<file path="config.mk">
export PLATFORM = asap7
export DESIGN_NAME = stall_unit
export DESIGN_NICKNAME = d
export VERILOG_FILES = /design/src/rtl/stall_unit_pkg.sv /design/src/rtl/stall_unit_rec.sv /design/src/rtl/stall_unit.sv
export SDC_FILE = /design/constraint.sdc
export NUM_CORES = 1
export LEC_CHECK = 0
export BUFFER_PORTS_ARGS = -buffer_cell BUFx2_ASAP7_75t_R
export CORE_ASPECT_RATIO = 1.1
export CORE_MARGIN = 1
export CORE_UTILIZATION = 50
export CORNER = BC
export CTS_CLUSTER_SIZE = 20
export DETAILED_ROUTE_END_ITERATION = 8
export PLACE_DENSITY = 0.81
export SYNTH_ARGS = -nofsm -noshare
export SYNTH_HDL_FRONTEND = slang
export SYNTH_SLANG_ARGS = --single-unit
</file>
<file path="constraint.sdc">
# times in ps, capacitances in fF
create_clock -name clk -period 260 [get_ports clk]
set_input_delay 65 -clock clk [delete_from_list [all_inputs] [get_ports clk]]
set_output_delay 65 -clock clk [all_outputs]
set_load 2 [all_outputs]
</file>
<file path="src/rtl/stall_unit_pkg.sv">
// Shared encodings for the hazard controller: result classes, forwarding
// selects, the per-stage record layout and the Tnew derivations.
package stall_unit_pkg;

  localparam int unsigned RES_W  = 3;
  localparam int unsigned REG_W  = 5;
  localparam int unsigned TUSE_W = 2;
  localparam int unsigned SEL_W  = 2;

  // Result classes
  localparam logic [RES_W-1:0] RES_NW    = 3'd0;
  localparam logic [RES_W-1:0] RES_ALU   = 3'd1;
  localparam logic [RES_W-1:0] RES_DM    = 3'd2;
  localparam logic [RES_W-1:0] RES_PC    = 3'd3;
  localparam logic [RES_W-1:0] RES_OTHER = 3'd4;

  // D-stage operand selects
  localparam logic [SEL_W-1:0] FWD_D_RF = 2'd0;
  localparam logic [SEL_W-1:0] FWD_D_E  = 2'd1;
  localparam logic [SEL_W-1:0] FWD_D_M  = 2'd2;
  localparam logic [SEL_W-1:0] FWD_D_W  = 2'd3;

  // E-stage ALU operand selects
  localparam logic [SEL_W-1:0] FWD_E_PIPE = 2'd0;
  localparam logic [SEL_W-1:0] FWD_E_M    = 2'd1;
  localparam logic [SEL_W-1:0] FWD_E_W    = 2'd2;

  // M-stage store-data select
  localparam logic FWD_M_PIPE = 1'b0;
  localparam logic FWD_M_W    = 1'b1;

  // Tuse value meaning "operand not read"
  localparam logic [TUSE_W-1:0] TUSE_NONE = 2'd3;

  typedef struct packed {
    logic [RES_W-1:0] res;
    logic [REG_W-1:0] dst;
    logic [REG_W-1:0] rs;
    logic [REG_W-1:0] rt;
  } stage_rec_t;

  localparam stage_rec_t REC_BUBBLE = '{res: RES_NW, dst: '0, rs: '0, rt: '0};

  // Cycles until the result is available while the instruction sits in E.
  function automatic logic [TUSE_W-1:0] tnew_in_e(input logic [RES_W-1:0] res);
    case (res)
      RES_ALU:                    tnew_in_e = 2'd1;
      RES_DM:                     tnew_in_e = 2'd2;
      RES_PC, RES_OTHER, RES_NW:  tnew_in_e = 2'd0;
      default:                    tnew_in_e = 2'd0;
    endcase
  endfunction

  // Cycles until the result is available while the instruction sits in M.
  function automatic logic [TUSE_W-1:0] tnew_in_m(input logic [RES_W-1:0] res);
    tnew_in_m = (res == RES_DM) ? 2'd1 : 2'd0;
  endfunction

endpackage

</file>
<file path="src/rtl/stall_unit_rec.sv">
// stage_rec: one pipeline-stage record {res, dst, rs, rt} with async reset
// and a bubble-load input that overrides the data input.
//   clk, reset : clock / async active-high reset (loads a bubble)
//   bubble     : load {nw,0,0,0} instead of d on this edge
//   d, q       : next / current record
module stage_rec
  import stall_unit_pkg::*;
(
  input  logic       clk,
  input  logic       reset,
  input  logic       bubble,
  input  stage_rec_t d,
  output stage_rec_t q
);

  always_ff @(posedge clk or posedge reset) begin
    if (reset) begin
      q <= REC_BUBBLE;
    end else if (bubble) begin
      q <= REC_BUBBLE;
    end else begin
      q <= d;
    end
  end

endmodule

</file>
<file path="src/rtl/stall_unit.sv">
// stall_unit: centralised hazard controller. Tracks in-flight writers in
// E/M/W and produces the pipeline stall plus all bypass-mux selects.
//   clk, reset           : clock / async active-high reset
//   tuse_rs_d, tuse_rt_d : cycles until D needs rs/rt (3 = unused)
//   res_d, dst_d         : result class / destination of the D instruction
//   rs_d, rt_d           : source registers in D
//   stall                : freeze PC and IF/ID, bubble ID/EX (combinational)
//   fwd_rs_d, fwd_rt_d   : D operand select 0 rf / 1 E / 2 M / 3 W
//   fwd_rs_e, fwd_rt_e   : E operand select 0 pipe / 1 M / 2 W
//   fwd_rt_m             : M store-data select 0 pipe / 1 W
module stall_unit
  import stall_unit_pkg::*;
(
  input  logic              clk,
  input  logic              reset,
  input  logic [TUSE_W-1:0] tuse_rs_d,
  input  logic [TUSE_W-1:0] tuse_rt_d,
  input  logic [RES_W-1:0]  res_d,
  input  logic [REG_W-1:0]  rs_d,
  input  logic [REG_W-1:0]  rt_d,
  input  logic [REG_W-1:0]  dst_d,
  output logic              stall,
  output logic [SEL_W-1:0]  fwd_rs_d,
  output logic [SEL_W-1:0]  fwd_rt_d,
  output logic [SEL_W-1:0]  fwd_rs_e,
  output logic [SEL_W-1:0]  fwd_rt_e,
  output logic              fwd_rt_m
);

  stage_rec_t rec_d, rec_e, rec_m, rec_w;
  logic [TUSE_W-1:0] tnew_e, tnew_m;

  always_comb begin
    rec_d = '{res: res_d, dst: dst_d, rs: rs_d, rt: rt_d};
  end

  // E takes a bubble on stall; M and W always advance.
  stage_rec u_rec_e (.clk(clk), .reset(reset), .bubble(stall), .d(rec_d), .q(rec_e));
  stage_rec u_rec_m (.clk(clk), .reset(reset), .bubble(1'b0),  .d(rec_e), .q(rec_m));
  stage_rec u_rec_w (.clk(clk), .reset(reset), .bubble(1'b0),  .d(rec_m), .q(rec_w));

  always_comb begin
    tnew_e = tnew_in_e(rec_e.res);
    tnew_m = tnew_in_m(rec_m.res);
  end

  // A source stalls D if E or M will not have its value in time.
  function automatic logic hazard(input logic [REG_W-1:0]  src,
                                  input logic [TUSE_W-1:0] tuse,
                                  input logic [REG_W-1:0]  dst_e,
                                  input logic [TUSE_W-1:0] te,
                                  input logic [REG_W-1:0]  dst_m,
                                  input logic [TUSE_W-1:0] tm);
    hazard = (src != '0) && (tuse != TUSE_NONE) &&
             (((src == dst_e) && (te > tuse)) || ((src == dst_m) && (tm > tuse)));
  endfunction

  // Youngest matching stage wins; a not-yet-ready youngest match yields 0
  // rather than falling back to an older stage.
  function automatic logic [SEL_W-1:0] pick_d(input logic [REG_W-1:0] src,
                                              input stage_rec_t e, input logic [TUSE_W-1:0] te,
                                              input stage_rec_t m, input logic [TUSE_W-1:0] tm,
                                              input stage_rec_t w);
    pick_d = FWD_D_RF;
    if (src != '0) begin
      if (src == e.dst)      pick_d = (te == 2'd0) ? FWD_D_E : FWD_D_RF;
      else if (src == m.dst) pick_d = (tm == 2'd0) ? FWD_D_M : FWD_D_RF;
      else if (src == w.dst) pick_d = FWD_D_W;
    end
  endfunction

  function automatic logic [SEL_W-1:0] pick_e(input logic [REG_W-1:0] src,
                                              input stage_rec_t m, input logic [TUSE_W-1:0] tm,
                                              input stage_rec_t w);
    pick_e = FWD_E_PIPE;
    if (src != '0) begin
      if (src == m.dst)      pick_e = (tm == 2'd0) ? FWD_E_M : FWD_E_PIPE;
      else if (src == w.dst) pick_e = FWD_E_W;
    end
  endfunction

  // Stall
  always_comb begin
    stall = hazard(rs_d, tuse_rs_d, rec_e.dst, tnew_e, rec_m.dst, tnew_m) |
            hazard(rt_d, tuse_rt_d, rec_e.dst, tnew_e, rec_m.dst, tnew_m);
  end

  // Forwarding selects for D, E and M
  always_comb begin
    fwd_rs_d = pick_d(rs_d, rec_e, tnew_e, rec_m, tnew_m, rec_w);
    fwd_rt_d = pick_d(rt_d, rec_e, tnew_e, rec_m, tnew_m, rec_w);
    fwd_rs_e = pick_e(rec_e.rs, rec_m, tnew_m, rec_w);
    fwd_rt_e = pick_e(rec_e.rt, rec_m, tnew_m, rec_w);
    fwd_rt_m = ((rec_m.rt != '0) && (rec_m.rt == rec_w.dst)) ? FWD_M_W : FWD_M_PIPE;
  end

  // Record fields with no consumer in this block
  logic unused_rec_bits;
  assign unused_rec_bits = ^{rec_m.rs, rec_w.res, rec_w.rs, rec_w.rt};

endmodule

</file>
Word level (Yosys, flattened, before mapping)
Cells that the tools add are included.
Storage, ports and cells
  register bits: 36
  bits of input ports: 24
  logic and storage cells: 68
Operators by class
  order comparisons: 4
  eq/ne operators: 16
  muxes and demuxes: 21
  bitwise gates (word level): 1
  reduce and logical (&&, ||, !) cells: 18
Operators by type and width (number)
  equality test 5 bit: 11
  2-to-1 mux 2 bit: 15
  nonzero test 5 bit: 5
  2-to-1 mux 18 bit: 1
  logical AND 1 bit: 9
  equality test 3 x 2 -> 1 bit (second input constant): 2
  greater-than comparator 1 x 2 -> 1 bit: 2
  greater-than comparator 2 bit: 2
  logical NOT 2 bit: 2
  2-to-1 mux 1 bit: 4
  inequality test 2 bit (second input constant): 2
  one-hot mux 2 bit (2 select lines): 1
  equality test 3 x 1 -> 1 bit (second input constant): 1
  logical OR 1 bit: 2
  bitwise OR 1 bit: 1

Depth between registers and ports, before layout
Gate-level depths: netlist of run 1.
  depth in word-level cells: 8
  depth in mapped cells: 8
  gate-level depth less buffers: 5

By module
From an unflattened synthesis of run 1, not the netlist that was laid out.
Second synthesis, totals
  cells, all modules: 293
  area total of the unflattened synthesis: 46.554 um^2
Modules (own cells, without submodules)
  stage_rec: times used 3, cells an instance 58, area an instance 10.206 um^2
  stall_unit: times used 1, cells an instance 119, area an instance 15.936 um^2

Worst setup path after synthesis of run 1
OpenSTA, ideal clock, no wires.
  path kind: input -> output
  from: input rt_d[0]
  to: output stall
  data arrival time: 202.7 ps
  data required time: 195.0 ps
  slack: -7.7 ps
  stages on the path: 7
  cells stage by stage: XNOR2x2 OR5x1 AO211x2 AO221x1 BUFx6f BUFx12f NAND2x2
On the way
  longest elaborated chain between the ends: 5
  elaborated cells between the ends (all ways): 9
  classes of those cells: eq/ne (2); bitwise (1); reduce/logical (6)
Ends and longest elaborated chain
  start: declaration: RTL line stall_unit.sv:20  | input logic [REG_W-1:0] rt_d,
  equality test 5 bit: RTL line stall_unit.sv:55  | (((src == dst_e) && (te > tuse)) || ((src == dst_m) && (tm > tuse)));
  logical AND 1 bit: RTL line stall_unit.sv:55
  logical OR 1 bit: RTL line stall_unit.sv:55
  logical AND 1 bit (*): RTL line stall_unit.sv:54  | hazard = (src != '0) && (tuse != TUSE_NONE) &&
  bitwise OR 1 bit (*): RTL line stall_unit.sv:84  | stall = hazard(rs_d, tuse_rs_d, rec_e.dst, tnew_e, rec_m.dst, tnew_m) |
  end: declaration: RTL line stall_unit.sv:22  | output logic stall,
Every way passes the cells marked *; elsewhere a longest branch is shown, timed or not.

Final worst setup path of run 1
  from: register u_rec_e.q[14] (netlist name)
  to: output stall
On the way
  longest elaborated chain between the ends: 5
  elaborated cells between the ends (all ways): 9
  classes of those cells: eq/ne (2); bitwise (1); reduce/logical (6)
Ends and longest elaborated chain
  start: declaration: RTL line stall_unit_rec.sv:13  | output stage_rec_t q
  start signal: assignment: RTL line stall_unit_rec.sv:18  | q <= REC_BUBBLE;
  start signal: assignment: RTL line stall_unit_rec.sv:20  | q <= REC_BUBBLE;
  start signal: assignment: RTL line stall_unit_rec.sv:22  | q <= d;
  equality test 5 bit: RTL line stall_unit.sv:55
  logical AND 1 bit: RTL line stall_unit.sv:55
  logical OR 1 bit: RTL line stall_unit.sv:55
  logical AND 1 bit: RTL line stall_unit.sv:54
  bitwise OR 1 bit (*): RTL line stall_unit.sv:84
Marks and branches as above.

==> results.cfg, run 1 <==
[power]
p_leak_nw = 25.4
p_switching_w = 0.000142
pwr-share-comb_pct = 30.0
powerDensity_mw_per_mm2 = 10700
p_sw_share_pct = 31.0
sequentialPowerShare_pct = 41.3
clockPowerShare_pct = 28.7
intPower_w = 0.000316
ir_drop_mv = 3.26

[critical_path]
end_kind = output pin
worstSetupPathType = register to output pin
crit_fanout = 3
cp-start-kind = register
cp_data_arrival_time_ps = 229
worstPathRequired_ps = 195

[cells_and_area]
antenna-diode-count = 0
area_growth_pct = 30.6
final_common_cell = BUFx3
nNetsFinal = 336
drive_above_1_share_pct = 50.2
layout_common_cells = BUFx3, XNOR2x2, DFFASRHQNx1, TIEHIx1, INVx1
final_core_util_pct = 66.4

[die]
dieArea_um2 = 102
rows = 31
die_width_um = 9.70
io-pin-count = 34
start_util_pct = 50.8
die_h_um = 10.5
core_um2 = 64.2

[detailed_routing]
drtIter0Drc = 28
wirelength_um = 637
vias_per_cell = 5.96
vias = 2235
dr.pass1.iters = 3
antenna_left = 0
route.detailed.drc = 0
wl_per_cell_um = 1.70

[clocking]
cts_hold_buf = 0
clockBufferDepth = 2
cts_tree = built
root_buffer = BUFx2
numClockSinks = 36
clk_pin_slew_ps = 27
insertion_delay_ps = 39
cts_buffers = 5
htreeDepth = 2

[timing]
fin_ws_ps = -34.4
fin_crit_ps = 294
clock_skew_ps = 3.92
tightest_slew_ps = 79.0
fin_crit_sh_pct = 113
fin_hold_ws_ps = 31.0
finalSetupViolations = 10
max_freq_mhz = 3400
rsz0062_at_grt = true
hold_viol = 0
max_slew_margin_pct = 75.3
drv_slew = 0

[grt]
grt_util_all_layers_pct = 7.93
grt_pass1_wl_mm = 1.03
grt_pass1_vias = 2298
grt_max_degree = 37
gr-total-overflow = 0

[yosys]
netlist_area_um2 = 32.6
ys_ff_latch = 36
avgSynthCellArea_um2 = 0.156
synthCells = 209
yosysWarnings = 1
yosysUniqueCellTypes = 30
synth_top_area_cell = DFFASRHQNx1
synth-seq-area-share_pct = 41.8
yosysTopAreaCellShare_pct = 41.8
yosys-top-cells-area = DFFASRHQNx1, XNOR2x2, XOR2x2

[run_status]
violations = setup timing
outcome = complete, but fails checks

[placement]
pre_cts_ws_ps = -22.1
io_buffer_count = 33
place.gp.congestion = 0.593
dp_hpwl_um = 509

[job]
cap_violations = 0

[min_path]
hold_path_class = input port to register
## cell families (layout without fill, tap and decap cells)
family                    after synthesis  in the layout  synth area share (%)
AOI/OAI and AO/OA                      14             14                  5.32
and+or+nand+nor                        69             69                  21.0
other                                   1             36                 0.134
buffers and inverters                  39            108                  7.06
xor gates and xnor gates               50             50                  24.6
DFF                                    36             36                  41.8
## cell type report
| class | instances | area (um2) |
|---|---|---|
| fillers | 319 | 21.6 |
| multi-input cells | 133 | 17.4 |
| flip-flops and latches | 36 | 13.6 |
| repair buffers | 69 | 6.02 |
| well taps | 62 | 1.81 |
| tie cells | 36 | 1.57 |
| inverters | 31 | 1.39 |
| clock buffers | 6 | 0.598 |
| clock inverters | 2 | 0.160 |
## final timing paths
kind                                     from             to  slack (ps)  cells past startpoint
worst max-delay path            u_rec_e.q[14]          stall         -34                      6
worst max register to register  u_rec_m.q[12]   u_rec_e.q[8]          29                      8
worst min register to register  u_rec_e.q[10]  u_rec_m.q[10]          42                      1
worst min-delay path                 dst_d[1]  u_rec_e.q[11]          31                      2
min in group asynchronous               reset  u_rec_m.q[11]          48                      3
max in group asynchronous               reset   u_rec_e.q[5]         190                      3
## sequential cells by signal (all words and copies together), names as in the netlist
name,count
u_rec_w.q,5
u_rec_e.q,18
u_rec_m.q,13
## worst max-delay path, stage by stage, from the launching register on
cell and delay [ps]:
DFFASRHQNx1 53, XNOR2x2 29, OR5x1 37, AO211x2 19, AO221x2 28, NAND2x2 8
BUFx3 15
## metrics by stage
step	area, um2	power (W)	instances	TNS, ps
final	42.6	0.000458	375	-171
after global routing	42.6	0.000470	375	-228
after CTS	42.1	0.000454	372	-157
after detailed placement	39.8	0.000320	358	-72.6
after global placement	39.8	0.000318	358	-66.8
after floorplan	34.1	0.000286	244	-5.60
## cells in the mapped netlist
cell          n
BUFx6f        2
DFFASRHQNx1  36
NAND3x1       2
AO21x1        1
OR5x1         6
AND5x1        6
OAI21x1       2
NOR2x1        3
BUFx3         2
AND4x1        8
AOI21x1       2
AND3x2        9
OR4x1         1
AND2x2        4
BUFx2         3
XNOR2x2      39
AO211x2       1
OA21x2        1
OR3x1         4
OA211x2       6
OR2x2         1
INVx1        31
BUFx12f       1
XOR2x2       10
XOR2x1        1
TIEHIx1       1
NAND2x2       1
AND3x1       14
NAND2x1      10
AO221x1       1
## per-layer routing
metal	global-route usage, %	vias to the layer above	routed length, um
M6	0	0	0
M2	13.2	1232	181
M3	20.0	119	384
M1	-	860	-
M5	2.53	0	19
M4	2.31	24	52
M7	0	-	0
## power groups by stage
| stage | combinational (W) | sequential, W | clock, W |
|---|---|---|---|
| 6_report | 0.000137 | 0.000189 | 0.000131 |
| 5_1_grt | 0.000142 | 0.000190 | 0.000137 |
| 4_1_cts | 0.000133 | 0.000189 | 0.000132 |
| 3_5_place_dp | 0.000125 | 0.000195 | 0 |
| 3_3_place_gp | 0.000124 | 0.000194 | 0 |
| 2_1_floorplan | 0.0000941 | 0.000192 | 0 |
## repair_timing
item | CTS | global route
setup buffers | 9 | 4
pin swaps | 27 | 11
setup endpoints to repair | 10 | 10
resized for setup | 22 | 9
(Power assumes the default switching activity.)
==> run 2: changes to the inputs <==
--- a/config.mk
+++ b/config.mk
@@ -12,7 +12,9 @@
 export CORNER = BC
 export CTS_CLUSTER_SIZE = 20
 export DETAILED_ROUTE_END_ITERATION = 8
-export PLACE_DENSITY = 0.81
+export MAX_ROUTING_LAYER = M5
+export PLACE_DENSITY = 0.78
 export SYNTH_ARGS = -nofsm -noshare
 export SYNTH_HDL_FRONTEND = slang
 export SYNTH_SLANG_ARGS = --single-unit
+export TNS_END_PERCENT = 1
==> constraint.sdc (replaced) <==
# times in ps, capacitances in fF
create_clock -name clk -period 320 [get_ports clk]
set_input_delay 80 -clock clk [delete_from_list [all_inputs] [get_ports clk]]
set_output_delay 80 -clock clk [all_outputs]
set_load 2 [all_outputs]
==> results.cfg, run 2 (synthesized netlist as in run 1, its figures left out) <==
[run_status]
outcome = complete, no violations

[critical_path]
r2r-start = u_rec_m.q[12]
worstSetupPathType = register to output pin
cpLargestDelayFamily = flip-flops
cp_data_arrival_time_ps = 236
end_kind = output pin
cp-start-kind = register
path_cells = XOR2x2 > OA211x2 > AND5x1 > OAI21x1 > NAND2x2 > BUFx2
max_stage_delay_ps = 61
crit_fanout = 9
worstPathRequired_ps = 240
startpoint = u_rec_m.q[12]
cp_slowest_cell = DFFASRHQNx1
critPathBufInv = 1

[placement]
place.gp.congestion = 0.607
io_buffer_count = 33
place_inst = 339
dp_hpwl_um = 490
place_area_um2 = 38.1

[die]
core_um2 = 64.2
dieArea_um2 = 102
io-pin-count = 34
start_util_pct = 50.8
die_h_um = 10.5
die_width_um = 9.70
rows = 31

[clocking]
insertion_delay_ps = 40
clockBufferDepth = 2
htreeDepth = 2
root_buffer = BUFx2
cts_hold_buf = 0
cts_tree = built
numClockSinks = 36
clk_pin_slew_ps = 28
cts_buffers = 5

[grt]
grt_pass1_wl_um = 976
grt_pass1_vias = 2135
gr-total-overflow = 0
grt_max_degree = 22
grt_util_all_layers_pct = 10.1

[min_path]
min_from = u_rec_e.q[12]
hold_path_class = register to register

[cells_and_area]
area_growth_pct = 21.6
final_cell_area_um2 = 39.7
final_common_cell = XNOR2x2
largest-register = u_rec_e.q
final_core_util_pct = 61.8
final_cells = 354
drive_above_1_share_pct = 43.8
nNetsFinal = 315
antenna-diode-count = 0
reg_top3 = u_rec_e.q (18), u_rec_m.q (13), u_rec_w.q (5)
largest_register_ff_count = 18
layout_common_cells = XNOR2x2, BUFx2, DFFASRHQNx1, TIEHIx1, INVx1
num-fill-cells = 325

[detailed_routing]
wl_per_cell_um = 1.75
drtIter0Drc = 43
vias_per_cell = 6.01
antenna_left = 0
route.detailed.drc = 0
dr.pass1.iters = 4
vias = 2126
wirelength_um = 619

[timing]
fin_setup_tns_ps = 0
fin_crit_sh_pct = 98.7
hold_viol = 0
max_slew_margin_pct = 70.9
rsz0062_at_grt = true
fin_crit_ps = 316
finalSetupViolations = 0
max_freq_mhz = 3170
drv_slew = 0
clock_skew_ps = 4.43
tightest_slew_ps = 93.3

[power]
ir_drop_mv = 2.71
powerDensity_mw_per_mm2 = 9570
p_leak_nw = 22.8

[job]
cap_violations = 0
run 2: worst paths after layout:
path | cells after the start | endpoint | slack [ps]
min reg2reg | 1 | u_rec_m.q[12] | 39
min | 1 | u_rec_m.q[12] | 39
max in group asynchronous | 3 | u_rec_e.q[5] | 200
max | 6 | stall | 4
max reg2reg | 6 | u_rec_e.q[6] | 90
min in group asynchronous | 2 | u_rec_m.q[13] | 55
run 2: cell type report:
| class | count | area, um2 | share of cell area, % |
|---|---|---|---|
| clock buffer | 7 | 0.831 | 2.10 |
| clock inverter | 1 | 0.102 | 0.257 |
| inverter | 31 | 1.36 | 3.42 |
| multi-input combinational | 133 | 16.6 | 41.9 |
| sequential | 36 | 13.6 | 34.4 |
| tap | 62 | 1.81 | 4.56 |
| tie | 36 | 1.57 | 3.97 |
| timing repair buffer | 48 | 3.72 | 9.38 |
run 2: timing repair:
item                       in CTS  in global routing
cloned                          0                  0
setup buffers                   3                  4
resized for setup               0                  0
setup endpoints to repair       1                  2
pin swaps                       0                  0
run 2: metrics by stage:
stage	setup slack [ps]	power, W	hold WS [ps]
6_report	4.29	0.000380	38.9
5_1_grt	-1.11	0.000389	40.9
4_1_cts	0.855	0.000379	40.0
3_5_place_dp	8.39	0.000252	42.8
3_3_place_gp	11.1	0.000251	41.9
2_1_floorplan	22.3	0.000232	40.1
run 2: where the power goes:
part / internal, W / switching (W)
logic: 0.0000587 / 0.0000365
clock network: 0.0000661 / 0.0000622
registers: 0.000142 / 0.0000134
total: 0.000267 / 0.000112
run 2: metal layers:
metal | GRT usage, % | vias to the layer above | routed length [um]
M1 | - | 818 | -
M2 | 13.5 | 1181 | 188
M3 | 19.2 | 105 | 363
M4 | 2.07 | 22 | 48
M5 | 2.28 | 0 | 19
M6 | - | 0 | 0
M7 | - | - | 0
